The PDK used here is IHP SG13G2 with a modified .lib file: the timing, capacitance and power values were changed, while the .lef, .gds and wire RC files are unchanged. All results below are for the modified .lib, and differ from what the original PDK gives.

===== src/rtl/sccb_responder.sv =====
// ---------------------------------------------------------------------------
// sccb_responder
//
// Write-only SCCB (camera control bus) responder. It watches SIOC/SIOD,
// recognises START/STOP, and accepts 3-phase writes of the form
// ID, sub-address, data. It reports each completed write with a one-cycle
// strobe and keeps a saturating count of completed writes.
//
// The SIOC/SIOD inputs pass through SYNC_STAGES flops and one edge-detect
// register. An edge therefore takes effect SYNC_STAGES+1 clk after the
// line changes.
//
// Optional feature (macro SCCB_RESP_ACK_EN):
//   defined   - the responder pulls SIOD low through the 9th bit of every
//               accepted byte (ID match, ADDR, DATA).
//   undefined - siod_oe is tied low and the 9th bit is only counted.
//
// Parameters
//   DEVICE_ID   8-bit write ID this responder answers to (bit 0 = 0)
//   SYNC_STAGES synchronizer depth on sioc/siod, legal range 2..3
//
// Ports
//   clk       in   system clock, all logic on its rising edge
//   rst       in   synchronous active-high reset
//   sioc      in   SIOC line level (1 = released/high)
//   siod      in   SIOD line level (1 = released/high)
//   siod_oe   out  pulls SIOD low when 1 (open-drain)
//   wr_valid  out  one-cycle strobe for a completed 3-phase write
//   wr_addr   out  register sub-address of the last write (held)
//   wr_data   out  register data of the last write (held)
//   busy      out  1 from START until STOP or reset
//   id_err    out  one-cycle pulse when the ID byte is not DEVICE_ID
//   wr_count  out  completed writes, saturating at 16'hFFFF
// ---------------------------------------------------------------------------
module sccb_responder #(
    parameter logic [7:0] DEVICE_ID   = 8'h42,
    parameter int         SYNC_STAGES = 2
) (
    input  logic        clk,
    input  logic        rst,
    input  logic        sioc,
    input  logic        siod,
    output logic        siod_oe,
    output logic        wr_valid,
    output logic [7:0]  wr_addr,
    output logic [7:0]  wr_data,
    output logic        busy,
    output logic        id_err,
    output logic [15:0] wr_count
);

    typedef enum logic [2:0] {
        IDLE,
        ID,
        ID_ACK,
        ADDR,
        ADDR_ACK,
        DATA,
        DATA_ACK,
        WAIT_STOP
    } state_t;

    logic [SYNC_STAGES-1:0] sioc_sync;
    logic [SYNC_STAGES-1:0] siod_sync;
    logic                   sioc_prev;
    logic                   siod_prev;
    logic                   sioc_s;
    logic                   siod_s;
    logic                   sioc_rise;
    logic                   sioc_fall;
    logic                   start_det;
    logic                   stop_det;

    state_t      state_q, state_n;
    logic [3:0]  bit_cnt_q, bit_cnt_n;
    logic [7:0]  shift_q, shift_n;
    logic [7:0]  addr_q, addr_n;
    logic [7:0]  byte_in;
    logic        wr_valid_n;
    logic        id_err_n;
    logic [7:0]  wr_addr_n;
    logic [7:0]  wr_data_n;
    logic [15:0] wr_count_n;

`ifdef SCCB_RESP_ACK_EN
    logic ack_q, ack_n;
`endif

    // Synchronizers reset to the idle bus level (both lines high).
    // Otherwise the first cycles after reset could look like a START.
    always_ff @(posedge clk) begin
        if (rst) begin
            sioc_sync <= '1;
            siod_sync <= '1;
            sioc_prev <= 1'b1;
            siod_prev <= 1'b1;
        end else begin
            sioc_sync <= {sioc_sync[SYNC_STAGES-2:0], sioc};
            siod_sync <= {siod_sync[SYNC_STAGES-2:0], siod};
            sioc_prev <= sioc_s;
            siod_prev <= siod_s;
        end
    end

    assign sioc_s    = sioc_sync[SYNC_STAGES-1];
    assign siod_s    = siod_sync[SYNC_STAGES-1];
    assign sioc_rise = sioc_s & ~sioc_prev;
    assign sioc_fall = ~sioc_s & sioc_prev;
    // SIOD may only change while SIOC is low. A SIOD edge while SIOC is
    // high is therefore a bus condition, not data.
    assign start_det = ~siod_s & siod_prev & sioc_s;
    assign stop_det  = siod_s & ~siod_prev & sioc_s;

    // The byte as it will look once the current bit is shifted in.
    assign byte_in = {shift_q[6:0], siod_s};

    // State and output registers.
    always_ff @(posedge clk) begin
        if (rst) begin
            state_q   <= IDLE;
            bit_cnt_q <= 4'd0;
            shift_q   <= 8'h00;
            addr_q    <= 8'h00;
            wr_valid  <= 1'b0;
            id_err    <= 1'b0;
            wr_addr   <= 8'h00;
            wr_data   <= 8'h00;
            wr_count  <= 16'h0000;
        end else begin
            state_q   <= state_n;
            bit_cnt_q <= bit_cnt_n;
            shift_q   <= shift_n;
            addr_q    <= addr_n;
            wr_valid  <= wr_valid_n;
            id_err    <= id_err_n;
            wr_addr   <= wr_addr_n;
            wr_data   <= wr_data_n;
            wr_count  <= wr_count_n;
        end
    end

    // Next-state logic. STOP and START take priority over byte handling in
    // every state. A START outside IDLE is a repeated start, and any
    // partial transaction is dropped.
    //
    // In the _ACK states the bit counter holds 8 until the 9th SIOC rise,
    // then 0. The SIOC fall that ends the 8th bit (count 8) is therefore
    // distinguished from the fall that ends the 9th bit (count 0). Only
    // the second one advances the state.
    always_comb begin
        state_n    = state_q;
        bit_cnt_n  = bit_cnt_q;
        shift_n    = shift_q;
        addr_n     = addr_q;
        wr_valid_n = 1'b0;
        id_err_n   = 1'b0;
        wr_addr_n  = wr_addr;
        wr_data_n  = wr_data;
        wr_count_n = wr_count;
`ifdef SCCB_RESP_ACK_EN
        ack_n      = ack_q;
`endif

        if (stop_det) begin
            state_n   = IDLE;
            bit_cnt_n = 4'd0;
`ifdef SCCB_RESP_ACK_EN
            ack_n     = 1'b0;
`endif
        end else if (start_det) begin
            state_n   = ID;
            bit_cnt_n = 4'd0;
`ifdef SCCB_RESP_ACK_EN
            ack_n     = 1'b0;
`endif
        end else begin
            case (state_q)
                ID, ADDR, DATA: begin
                    if (sioc_rise) begin
                        shift_n = byte_in;
                        if (bit_cnt_q == 4'd7) begin
                            bit_cnt_n = 4'd8;
                            case (state_q)
                                ID: begin
                                    if (byte_in != DEVICE_ID) begin
                                        id_err_n  = 1'b1;
                                        bit_cnt_n = 4'd0;
                                        state_n   = WAIT_STOP;
                                    end else begin
                                        state_n = ID_ACK;
                                    end
                                end
                                ADDR: begin
                                    addr_n  = byte_in;
                                    state_n = ADDR_ACK;
                                end
                                default: begin
                                    wr_valid_n = 1'b1;
                                    wr_addr_n  = addr_q;
                                    wr_data_n  = byte_in;
                                    if (wr_count != 16'hFFFF) begin
                                        wr_count_n = wr_count + 16'd1;
                                    end
                                    state_n = DATA_ACK;
                                end
                            endcase
                        end else begin
                            bit_cnt_n = bit_cnt_q + 4'd1;
                        end
                    end
                end
                ID_ACK, ADDR_ACK, DATA_ACK: begin
                    if (sioc_rise && bit_cnt_q == 4'd8) begin
                        bit_cnt_n = 4'd0;
                    end else if (sioc_fall && bit_cnt_q == 4'd0) begin
                        case (state_q)
                            ID_ACK:   state_n = ADDR;
                            ADDR_ACK: state_n = DATA;
                            default:  state_n = WAIT_STOP;
                        endcase
                    end
`ifdef SCCB_RESP_ACK_EN
                    // Pull SIOD low from the fall that ends the 8th bit
                    // until the fall that ends the 9th bit.
                    if (sioc_fall) begin
                        ack_n = (bit_cnt_q == 4'd8);
                    end
`endif
                end
                default: begin
                    // IDLE and WAIT_STOP only react to START/STOP above.
                end
            endcase
        end
    end

`ifdef SCCB_RESP_ACK_EN
    // Acknowledge driver register.
    always_ff @(posedge clk) begin
        if (rst) begin
            ack_q <= 1'b0;
        end else begin
            ack_q <= ack_n;
        end
    end

    assign siod_oe = ack_q;
`else
    assign siod_oe = 1'b0;
`endif

    assign busy = (state_q != IDLE);

endmodule

===== config.mk =====
export PLATFORM = ihp-sg13g2
export DESIGN_NAME = sccb_responder
export DESIGN_NICKNAME = d
export VERILOG_FILES = /design/src/rtl/sccb_responder.sv
export SDC_FILE = /design/constraint.sdc
export NUM_CORES = 1
export LEC_CHECK = 0
export BUFFER_PORTS_ARGS = -buffer_cell sg13g2_buf_2
export CORE_MARGIN = 20
export CORE_UTILIZATION = 23
export CTS_BUF_LIST = sg13g2_buf_4 sg13g2_buf_8
export CTS_CLUSTER_DIAMETER = 50
export DETAILED_ROUTE_END_ITERATION = 16
export GPL_TIMING_DRIVEN = 0
export LIB_FILES = /design/modified/sg13g2_stdcell_typ_1p20V_25C.lib
export PLACE_DENSITY = 0.42
export SYNTH_ARGS = -nofsm -noshare
export SYNTH_HDL_FRONTEND = slang
export SYNTH_SLANG_ARGS = --single-unit
export TNS_END_PERCENT = 20

===== constraint.sdc =====
create_clock -name clk -period 5.4 [get_ports clk]
set_clock_uncertainty 0.2 [all_clocks]
set_input_delay 0 -clock clk [delete_from_list [all_inputs] [get_ports clk]]
set_output_delay 0 -clock clk [all_outputs]
set_load 0.02 [all_outputs]

===== ihp-sg13g2_excerpts/config.mk =====
# Some lines of ihp-sg13g2/config.mk
# A value set with ?= is a default, which the design's own settings replace.
export DONT_USE_CELLS += \
sg13g2_lgcp_1 \
sg13g2_sighold \
sg13g2_slgcp_1 \
sg13g2_dfrbp_2
export CORE_MARGIN ?= 17.5
export PLACE_DENSITY ?= 0.65
export MIN_ROUTING_LAYER    ?= Metal2
export MAX_ROUTING_LAYER    ?= Metal5

===== ihp-sg13g2_excerpts/tech.lef =====
# Some lines of ihp-sg13g2/lef/sg13g2_tech.lef
LAYER Metal2
  TYPE ROUTING ;
  DIRECTION VERTICAL ;
  PITCH 0.48 ;
  WIDTH 0.20 ;
END Metal2
LAYER Metal3
  TYPE ROUTING ;
  DIRECTION HORIZONTAL ;
  PITCH 0.42 ;
  WIDTH 0.20 ;
END Metal3
LAYER Metal4
  TYPE ROUTING ;
  DIRECTION VERTICAL ;
  PITCH 0.48 ;
  WIDTH 0.20 ;
END Metal4
LAYER Metal5
  TYPE ROUTING ;
  DIRECTION HORIZONTAL ;
  PITCH 0.42 ;
  WIDTH 0.20 ;
END Metal5
# Some lines of ihp-sg13g2/lef/sg13g2_stdcell.lef
SITE CoreSite
  CLASS CORE ;
  SIZE 0.48 BY 3.78 ;
END CoreSite

===== ihp-sg13g2_excerpts/setRC.tcl =====
# Some lines of ihp-sg13g2/setRC.tcl
# kohm/um and pF/um, for estimates until the routed wires are extracted.
set_layer_rc -layer Metal2 -resistance 2.53519E-03 -capacitance 1.69121E-04
set_layer_rc -layer Metal3 -resistance 1.54329E-03 -capacitance 1.82832E-04
set_layer_rc -layer Metal4 -resistance 6.31424E-04 -capacitance 1.66454E-04
set_layer_rc -layer Metal5 -resistance 6.84051E-04 -capacitance 8.57431E-05
set_wire_rc -signal -resistance 2.07259E-03 -capacitance 1.73072E-04
set_wire_rc -clock -resistance 2.48603E-03 -capacitance 1.44812E-04

===== ihp-sg13g2_excerpts/modified/cells.lib =====
/* modified .lib (not the original values) */
/* Excerpt of the modified library that the flow read. It holds, for a selection of cell families,
   the type with the most instances after synthesis. It also covers part of the worst setup path
   after layout. Some of that path's arcs have their delay table, with only the index points near
   the path's slews and loads. Further tables are examples, with their first few index points only.
   Everything else is left out. */
/* /design/modified/sg13g2_stdcell_typ_1p20V_25C.lib (modified) */
library (sg13g2_stdcell_typ_1p20V_25C) {
  delay_model : table_lookup;
  capacitive_load_unit (1,pf);
  leakage_power_unit : "1pW";
  time_unit : "1ns";
  voltage_unit : "1V";
  input_threshold_pct_fall : 50;
  input_threshold_pct_rise : 50;
  nom_voltage : 1.2;
  output_threshold_pct_fall : 50;
  output_threshold_pct_rise : 50;
  slew_lower_threshold_pct_fall : 20;
  slew_lower_threshold_pct_rise : 20;
  slew_upper_threshold_pct_fall : 80;
  slew_upper_threshold_pct_rise : 80;
  power_lut_template (POWER_7x7ds1) {
    variable_1 : input_transition_time;
    variable_2 : total_output_net_capacitance;
  }
  lu_table_template (TIMING_DELAY_7x7ds1) {
    variable_1 : input_net_transition;
    variable_2 : total_output_net_capacitance;
  }
  power_lut_template (passive_POWER_7x1ds1) {
    variable_1 : input_transition_time;
  }
  cell (sg13g2_a21oi_1) {
    area : 9.072;
    cell_leakage_power : 113.332;
    pin (Y) {
      direction : "output";
      function : "!((A1*A2)+B1)";
      timing () {
        related_pin : "A1";
        timing_sense : negative_unate;
        timing_type : combinational;
        cell_rise (TIMING_DELAY_7x7ds1) {
          index_1 ("0.0186, 0.0966, 0.174");
          index_2 ("0.001, 0.0234");
          values ( \
            "0.0591069, 0.225166", \
            "0.0915362, 0.266064", \
            "0.109288, 0.30045" \
          );
        }
      }
      internal_power () {
        related_pin : "B1";
        rise_power (POWER_7x7ds1) {
          index_1 ("0.0186, 0.0966");
          index_2 ("0.001, 0.0234");
          values ( \
            "0.00187406, 0.00224798", \
            "0.00182439, 0.00204001" \
          );
        }
      }
    }
    pin (A1) {
      direction : "input";
      capacitance : 0.00301392;
    }
    pin (A2) {
      direction : "input";
      capacitance : 0.00304949;
    }
    pin (B1) {
      direction : "input";
      capacitance : 0.00287829;
    }
  }
  cell (sg13g2_and4_1) {
    area : 14.5152;
    cell_leakage_power : 129.123;
    pin (X) {
      direction : "output";
      function : "(A*B*C*D)";
      timing () {
        related_pin : "A";
        timing_sense : positive_unate;
        timing_type : combinational;
        cell_rise (TIMING_DELAY_7x7ds1) {
          index_1 ("0.0186, 0.0966, 0.174");
          index_2 ("0.001, 0.0234, 0.039");
          values ( \
            "0.184328, 0.318573, 0.392393", \
            "0.233053, 0.368409, 0.442098", \
            "0.272848, 0.40969, 0.48387" \
          );
        }
      }
    }
    pin (A) {
      direction : "input";
      capacitance : 0.00234607;
    }
    pin (B) {
      direction : "input";
      capacitance : 0.00247083;
    }
    pin (C) {
      direction : "input";
      capacitance : 0.00246628;
    }
    pin (D) {
      direction : "input";
      capacitance : 0.00247416;
    }
  }
  cell (sg13g2_buf_1) {
    area : 7.2576;
    cell_leakage_power : 108.111;
    pin (X) {
      direction : "output";
      function : "A";
      timing () {
        related_pin : "A";
        timing_sense : positive_unate;
        timing_type : combinational;
        cell_rise (TIMING_DELAY_7x7ds1) {
          index_1 ("0.0186, 0.0966, 0.174, 0.3294, 0.6408");
          index_2 ("0.001, 0.0234, 0.039, 0.0648, 0.108");
          values ( \
            "0.0815095, 0.189117, 0.260581, 0.378543, 0.575589", \
            "0.136078, 0.244734, 0.316315, 0.434092, 0.631439", \
            "0.170212, 0.280078, 0.351523, 0.469498, 0.666581", \
            "0.217969, 0.332435, 0.403745, 0.521187, 0.71804", \
            "0.282172, 0.408373, 0.479072, 0.596365, 0.792486" \
          );
        }
      }
    }
    pin (A) {
      direction : "input";
      capacitance : 0.00221812;
    }
  }
  cell (sg13g2_buf_8) {
    area : 23.5872;
    pin (X) {
      direction : "output";
      function : "A";
      timing () {
        related_pin : "A";
        timing_sense : positive_unate;
        timing_type : combinational;
        cell_rise (TIMING_DELAY_7x7ds1) {
          index_1 ("0.0186, 0.0966, 0.174");
          index_2 ("0.001, 0.1872");
          values ( \
            "0.0916275, 0.211086", \
            "0.153633, 0.27502", \
            "0.193973, 0.31858" \
          );
        }
      }
    }
    pin (A) {
      direction : "input";
      capacitance : 0.00839446;
    }
  }
  cell (sg13g2_dfrbpq_1) {
    area : 48.9888;
    cell_leakage_power : 587.093;
    pin (Q) {
      direction : "output";
      function : "IQ";
      timing () {
        related_pin : "CLK";
        timing_sense : non_unate;
        timing_type : rising_edge;
        cell_rise (TIMING_DELAY_7x7ds1) {
          index_1 ("0.0186, 0.0966, 0.174");
          index_2 ("0.001, 0.0234");
          values ( \
            "0.259478, 0.367783", \
            "0.321846, 0.431105", \
            "0.364456, 0.473515" \
          );
        }
      }
    }
    pin (CLK) {
      direction : "input";
      capacitance : 0.00265889;
      internal_power () {
        rise_power (passive_POWER_7x1ds1) {
          index_1 ("0.0186, 0.0966");
          values ( \
            "0.0142504, 0.013752" \
          );
        }
      }
    }
    pin (D) {
      direction : "input";
      capacitance : 0.00136284;
    }
    pin (RESET_B) {
      direction : "input";
      capacitance : 0.00488319;
    }
    ff (IQ,IQN) {
      clear : "RESET_B'";
      clocked_on : "CLK";
      next_state : "D";
    }
  }
  cell (sg13g2_inv_1) {
    area : 5.4432;
    cell_leakage_power : 44.1022;
    pin (Y) {
      direction : "output";
      function : "!(A)";
      timing () {
        related_pin : "A";
        timing_sense : negative_unate;
        timing_type : combinational;
        cell_rise (TIMING_DELAY_7x7ds1) {
          index_1 ("0.0186, 0.0966");
          index_2 ("0.001, 0.0234");
          values ( \
            "0.0339318, 0.14008", \
            "0.0657251, 0.210175" \
          );
        }
      }
    }
    pin (A) {
      direction : "input";
      capacitance : 0.00289612;
    }
  }
  cell (sg13g2_mux2_1) {
    area : 18.144;
    cell_leakage_power : 261.119;
    pin (X) {
      direction : "output";
      function : "(!S*A0)+(S*A1)";
      timing () {
        related_pin : "A0";
        timing_sense : positive_unate;
        timing_type : combinational;
        cell_rise (TIMING_DELAY_7x7ds1) {
          index_1 ("0.0186, 0.0966");
          index_2 ("0.001, 0.0234");
          values ( \
            "0.134529, 0.254782", \
            "0.195002, 0.315822" \
          );
        }
      }
    }
    pin (A0) {
      direction : "input";
      capacitance : 0.00364252;
    }
    pin (A1) {
      direction : "input";
      capacitance : 0.00377884;
    }
    pin (S) {
      direction : "input";
      capacitance : 0.00661591;
    }
  }
  cell (sg13g2_nand2_1) {
    area : 7.2576;
    cell_leakage_power : 83.683;
    pin (Y) {
      direction : "output";
      function : "!(A*B)";
      timing () {
        related_pin : "B";
        timing_sense : negative_unate;
        timing_type : combinational;
        cell_fall (TIMING_DELAY_7x7ds1) {
          index_1 ("0.0966, 0.174, 0.3294, 0.6408");
          index_2 ("0.001, 0.0234, 0.039");
          values ( \
            "0.111032, 0.307012, 0.426922", \
            "0.137586, 0.365228, 0.491044", \
            "0.17174, 0.46051, 0.602071", \
            "0.217109, 0.608769, 0.783146" \
          );
        }
      }
      internal_power () {
        related_pin : "B";
        rise_power (POWER_7x7ds1) {
          index_1 ("0.0186, 0.0966");
          index_2 ("0.001, 0.0234, 0.039");
          values ( \
            "0.00199488, 0.00214576, 0.00212052", \
            "0.00183887, 0.00200654, 0.00201186" \
          );
        }
      }
    }
    pin (A) {
      direction : "input";
      capacitance : 0.00279935;
    }
    pin (B) {
      direction : "input";
      capacitance : 0.00288878;
    }
  }
  cell (sg13g2_nor2_1) {
    area : 7.2576;
    cell_leakage_power : 67.168;
    pin (Y) {
      direction : "output";
      function : "!(A+B)";
    }
    pin (A) {
      direction : "input";
      capacitance : 0.00261498;
    }
    pin (B) {
      direction : "input";
      capacitance : 0.00251039;
    }
  }
  cell (sg13g2_nor2_2) {
    area : 10.8864;
    pin (Y) {
      direction : "output";
      function : "!(A+B)";
      timing () {
        related_pin : "B";
        timing_sense : negative_unate;
        timing_type : combinational;
        cell_rise (TIMING_DELAY_7x7ds1) {
          index_1 ("0.3294, 0.6408");
          index_2 ("0.001, 0.0234, 0.039, 0.0648");
          values ( \
            "0.0998301, 0.266496, 0.346693, 0.460552", \
            "0.124829, 0.346476, 0.451001, 0.593914" \
          );
        }
      }
    }
    pin (A) {
      direction : "input";
      capacitance : 0.00499086;
    }
    pin (B) {
      direction : "input";
      capacitance : 0.00481972;
    }
  }
  cell (sg13g2_o21ai_1) {
    area : 9.072;
    cell_leakage_power : 101.312;
    pin (Y) {
      direction : "output";
      function : "!((A1+A2)*B1)";
      timing () {
        related_pin : "A1";
        timing_sense : negative_unate;
        timing_type : combinational;
        cell_rise (TIMING_DELAY_7x7ds1) {
          index_1 ("0.0186, 0.0966, 0.174");
          index_2 ("0.001, 0.0234, 0.039");
          values ( \
            "0.0915729, 0.306369, 0.453448", \
            "0.130627, 0.350764, 0.498231", \
            "0.156021, 0.388758, 0.536765" \
          );
        }
      }
    }
    pin (A1) {
      direction : "input";
      capacitance : 0.00428187;
    }
    pin (A2) {
      direction : "input";
      capacitance : 0.00424256;
    }
    pin (B1) {
      direction : "input";
      capacitance : 0.00407623;
    }
  }
  cell (sg13g2_or2_1) {
    area : 9.072;
    cell_leakage_power : 82.7244;
    pin (X) {
      direction : "output";
      function : "(A+B)";
      timing () {
        related_pin : "A";
        timing_sense : positive_unate;
        timing_type : combinational;
        cell_rise (TIMING_DELAY_7x7ds1) {
          index_1 ("0.0186, 0.0966");
          index_2 ("0.001, 0.0234, 0.039");
          values ( \
            "0.100333, 0.217767, 0.295078", \
            "0.166484, 0.28485, 0.362255" \
          );
        }
      }
    }
    pin (A) {
      direction : "input";
      capacitance : 0.00318469;
    }
    pin (B) {
      direction : "input";
      capacitance : 0.00296328;
    }
  }
  cell (sg13g2_tiehi) {
    area : 7.2576;
    cell_leakage_power : 45.8722;
    pin (L_HI) {
      direction : "output";
      function : "1";
    }
  }
  cell (sg13g2_xnor2_1) {
    area : 14.5152;
    cell_leakage_power : 192.819;
    pin (Y) {
      direction : "output";
      function : "!(A^B)";
      timing () {
        related_pin : "A";
        timing_sense : non_unate;
        timing_type : combinational;
        cell_rise (TIMING_DELAY_7x7ds1) {
          index_1 ("0.174, 0.3294");
          index_2 ("0.001, 0.0234");
          values ( \
            "0.134704, 0.335059", \
            "0.165757, 0.401896" \
          );
        }
      }
    }
    pin (A) {
      direction : "input";
      capacitance : 0.00483474;
    }
    pin (B) {
      direction : "input";
      capacitance : 0.00437595;
    }
  }
}

# results with the modified .lib
=== Cells and area after synthesis, for the excerpt's cell types ===
{| class="wikitable"
|+ Instances and area
! cell type !! number !! area (um^2)
|-
| dfrbpq_1 || 62 || 3037.3
|-
| nand2_1 || 48 || 348.4
|-
| a21oi_1 || 30 || 272.2
|-
| nor2_1 || 24 || 174.2
|-
| buf_1 || 17 || 123.4
|-
| mux2_1 || 14 || 254.0
|-
| o21ai_1 || 13 || 117.9
|-
| inv_1 || 8 || 43.5
|-
| or2_1 || 7 || 63.5
|-
| and4_1 || 6 || 87.1
|-
| xnor2_1 || 6 || 87.1
|-
| buf_8 || 1 || 23.6
|-
| nor2_2 || 1 || 10.9
|-
| tiehi || 1 || 7.3
|-
| other types (17) || 71 || 754.8
|-
| total || 309 || 5405.1
|}

=== Slew, load and delay along the final worst setup path ===
Loads are pin plus wire capacitance. Wire resistance can move a delay away from a plain table lookup.

* Kind: reg2reg
* Clock arrival at the launching flip-flop: 0.3990 ns

{| class="wikitable"
|+ Arc by arc
! cell type !! arc !! edges !! input wire delay (ns) !! slew at the input (ns) !! fanout !! load capacitance (pF) !! arc delay (ns) !! output arrival (ns)
|-
| dfrbpq_1 || CLK to Q || rise to rise || 0.0000 || 0.0485 || 1 || 0.0093 || 0.3236 || 0.7225
|-
| buf_8 || A to X || rise to rise || 0.0001 || 0.0786 || 2 || 0.0060 || 0.1426 || 0.8651
|-
| buf_1 || A to X || rise to rise || 0.0000 || 0.0323 || 8 || 0.0473 || 0.3080 || 1.1732
|-
| xnor2_1 || A to Y || rise to rise || 0.0004 || 0.3234 || 3 || 0.0140 || 0.3013 || 1.4748
|-
| nand3_1 || B to Y || rise to fall || 0.0002 || 0.2320 || 6 || 0.0328 || 0.6205 || 2.0955
|-
| nor2_2 || B to Y || fall to rise || 0.0005 || 0.5541 || 7 || 0.0335 || 0.3872 || 2.4832
|-
| buf_1 || A to X || rise to rise || 0.0008 || 0.3245 || 3 || 0.0109 || 0.2669 || 2.7509
|-
| buf_1 || A to X || rise to rise || 0.0001 || 0.0989 || 8 || 0.0371 || 0.3080 || 3.0590
|-
| nand2_1 || B to Y || rise to fall || 0.0011 || 0.2569 || 1 || 0.0067 || 0.2217 || 3.2817
|-
| a21oi_1 || A1 to Y || fall to rise || 0.0001 || 0.1410 || 1 || 0.0027 || 0.1157 || 3.3975
|}

* Arrival time: 3.3976 ns
* Required time: 5.3808 ns
* Slack: 1.9833 ns

# results with the modified .lib
==> reports/summary.txt <==
FINISH
-------------------------------------------------------------------------------------------
Number of diodes added for antenna fixing ....................................            0
Final non-filler cell total ..................................................          440
Post-layout util .............................................................       29.75%
Share of layout cells above drive strength 1 .................................       13.41%
Layout fillers ...............................................................         1542
Layout net count .............................................................          444
Area growth, synth to finish .................................................       24.24%

DRT
-------------------------------------------------------------------------------------------
Remaining number of nets flagged by the antenna check after routing ..........            0
Mean number of vias per cell .................................................        5.277
Average wire per standard cell ...............................................     23.23 um
Final Routed Wirelength ......................................................     10220 um
Total routed wire length on the Metal2 layer .................................      5477 um
DRC violations left ..........................................................            0
Router iterations before antenna repair ......................................            4
Detailed-routed wire length on Metal4 ........................................        65 um
Metal3 wire length ...........................................................      4676 um
Overall via count from detail_route ..........................................         2322
Number of design-rule violations left by the first detailed-router iteration .           90

SYNTH
-------------------------------------------------------------------------------------------
Mapped cell area .............................................................     5405 um2
Synth Flop Type ..............................................................     dfrbpq_1
Synthesized area per cell ....................................................    17.49 um2
Most frequent cell after synthesis ...........................................     dfrbpq_1
Biggest area contributors in the synthesized netlist ......................... dfrbpq_1 56%, nand2_1 6.4%, a21oi_1 5.0%
Portion of synthesized cell area occupied by the leading cell type ...........       56.19%
Synth top cells by count ..................................................... 62 x dfrbpq_1, 48 x nand2_1, 30 x a21oi_1, 24 x nor2_1, 18 x nor2b_1
#FFs+latches synth ...........................................................           62
Cell type with the largest total area after synthesis ........................     dfrbpq_1
Synth warnings ...............................................................            1
Post-synthesis instance total ................................................          309
Number of different library cells in the post-synthesis netlist ..............           31
Seq/Total Area, Yosys ........................................................       56.19%

CLOCKING
-------------------------------------------------------------------------------------------
Latest clock arrival within the worst-skew pair ..............................      0.40 ns
Clock slew at the register clock pins of the worst setup and hold paths ......      0.05 ns
Number of levels the H-tree was split into ...................................            4
Buffers from clock root to sink, at most .....................................            2
Buffer cell driving the clock tree root ......................................        buf_8
Post-CTS setup buffers .......................................................            0
Number of clock sinks seen by CTS ............................................           62
CTS buffer count .............................................................           17
TritonCTS clock tree .........................................................        built

HOLD PATH
-------------------------------------------------------------------------------------------
Class of the tightest hold or removal check ..................................    in -> reg
Cell depth of the worst min-delay path .......................................            3

PWR
-------------------------------------------------------------------------------------------
Total power density per cell area ............................................ 165.0 nW/um2
PnR Total Power ..............................................................     1.108 mW
Largest vdd supply drop ......................................................     2.261 mV
Leakage dissipation ..........................................................     816.1 nW

DIE
-------------------------------------------------------------------------------------------
Die height ...................................................................     193.3 um
Core area ....................................................................    22570 um2
Overall die area .............................................................    37360 um2
Initial core utilization .....................................................       23.95%
Number of tap cells inserted .................................................            0
Die X ........................................................................     193.3 um
# IOs ........................................................................           40
Num rows .....................................................................           39

WORST SETUP PATH
-------------------------------------------------------------------------------------------
Worst EP arrival .............................................................      3.40 ns
FF-to-FF path depth ..........................................................            9
CP startpoint kind ...........................................................     register
Worst Path Required ..........................................................      5.38 ns
Max Fanout on Critical Path ..................................................            8
Type of the worst setup path .................................................   reg -> reg
CP Capture Type ..............................................................     register

OUTCOME
-------------------------------------------------------------------------------------------
Outcome ...................................................................... finished, violations left
Violated checks .............................................................. max-fanout violations

PLACE
-------------------------------------------------------------------------------------------
Final estimated routing congestion in global placement .......................       0.4758
Placement-stage worst setup slack ............................................     1.941 ns
Number of port buffers .......................................................           37
Placed Cells .................................................................          419
Hpwl dp ......................................................................      7838 um

GLOBAL ROUTING
-------------------------------------------------------------------------------------------
Vias in the first global route ...............................................         2522
Metal3 layer usage reported by global route ..................................       6.638%
Remaining Overflow, GRT ......................................................            0
Largest net degree at the start of global routing ............................           17
Metal4 Use GR ................................................................           0%
Antenna violations before repair .............................................            0
Total track usage ............................................................       4.010%
Metal2 Usage GRT .............................................................       9.731%
Most Used Layer, Global Route ................................................       Metal2
Wire length of the first global-routing pass .................................     16460 um

STA
-------------------------------------------------------------------------------------------
Max-slew violation total from the final report ...............................            0
Time the worst path needs with I/O delays and setup ..........................     3.417 ns
Setup TNS after final layout .................................................         0 ns
Number of max-fanout violations in the final report ..........................            1
Final hold violation count ...................................................            0
Maximum operating frequency ..................................................    292.7 MHz
Setup repair after global routing missed its margin ..........................           no
Ratio of final minimum period to clock period ................................       63.27%
Worst-margin pin slew ........................................................    0.5561 ns
Final setup violation count ..................................................            0
Fin worst setup slack ........................................................     1.983 ns
Worst relative slew slack ....................................................       77.82%

JOB
-------------------------------------------------------------------------------------------
Number of max-capacitance violations reported ................................            0

[placed cells by master (no fill, tap or decap), types with 7 or more instances in the layout]
cell type	n
inv_1	10
buf_2	37
nand3_1	12
buf_8	18
dfrbpq_1	62
mux2_1	14
nor2b_1	18
nand4_1	8
tiehi	62
or2_1	7
a21oi_1	30
buf_1	29
nand2_1	48
nor2_1	24
o21ai_1	13
[power by group]
part           switching (mW)  internal, mW
clock network           0.128         0.164
registers            0.000726         0.794
logic                  0.0153       0.00493
total                   0.144         0.963
[stage by stage]
| step | hold slack [ns] | cell area (um2) |
|---|---|---|
| floorplan | -0.01487 | 5848 |
| CTS | 0.05996 | 6715 |
| global route | 0.08721 | 6715 |
| global placement | 0.09905 | 6183 |
| detailed placement | 0.09839 | 6271 |
| finish | 0.06507 | 6715 |
[cells by family (layout without fill, tap and decap cells)]
group | Yosys count | count (layout) | share of synthesized area, %
and+or+nand+nor | 147 | 147 | 24.07
AOI/OAI and AO/OA | 48 | 48 | 8.459
buffers and inverters | 26 | 96 | 3.525
xor gates and xnor gates | 9 | 9 | 2.417
muxes | 15 | 15 | 5.069
other | 2 | 63 | 0.2685
DFF | 62 | 62 | 56.19
[final cells by class]
class / count / area, um2 / share of cell area (%)
Buffer: 18 / 147.0 / 2.189
Clock buffer: 17 / 401.0 / 5.971
Clock inverter: 2 / 10.89 / 0.1621
Inverter: 8 / 43.55 / 0.6485
Multi-Input combinational cell: 219 / 2163 / 32.21
Sequential cell: 62 / 3037 / 45.23
Tie cell: 63 / 457.2 / 6.809
Timing Repair Buffer: 51 / 455.4 / 6.782
[flip-flops by register name (all words and copies together) (netlist names)]
| register | count |
|---|---|
| addr_q | 8 |
| sioc_prev | 1 |
| shift_q | 7 |
| wr_count | 16 |
| wr_addr | 8 |
| id_err | 1 |
| siod_prev | 1 |
| bit_cnt_q | 4 |
| sioc_sync | 2 |
| wr_data | 8 |
| siod_sync | 2 |
| wr_valid | 1 |
| state_q | 3 |
[worst paths after layout]
kind / start / slack [ns] / endpoint
worst min-delay path: rst / 0.07 / wr_count[11]$_SDFFE_PP0P_
worst max-delay path: siod_sync[1]$_SDFF_PP1_ / 1.98 / wr_data[2]$_SDFFE_PP0P_
worst min register to register: sioc_sync[0]$_SDFF_PP1_ / 0.31 / sioc_sync[1]$_SDFF_PP1_
worst max register to register: siod_sync[1]$_SDFF_PP1_ / 1.98 / wr_data[2]$_SDFFE_PP0P_
[layer usage]
| metal | share of wire, % | up-vias |
|---|---|---|
| Metal4 | 0.64 | 0 |
| Metal1 | - | 1310 |
| Metal3 | 46 | 15 |
| Metal2 | 54 | 997 |
| Metal5 | 0 | - |
[repair_timing]
item | in CTS | in global routing
endpoints found under the hold margin | 2 | 0
resized for setup | 0 | 0
hold buffers | 2 | 0
[worst max-delay path, cell delays in order (launching register included)]
cell,delay (ns)
dfrbpq_1,0.32
buf_8,0.14
buf_1,0.31
xnor2_1,0.30
nand3_1,0.62
nor2_2,0.39
buf_1,0.27
buf_1,0.31
nand2_1,0.22
a21oi_1,0.12
No activity file was read; power rests on OpenSTA's default activity.
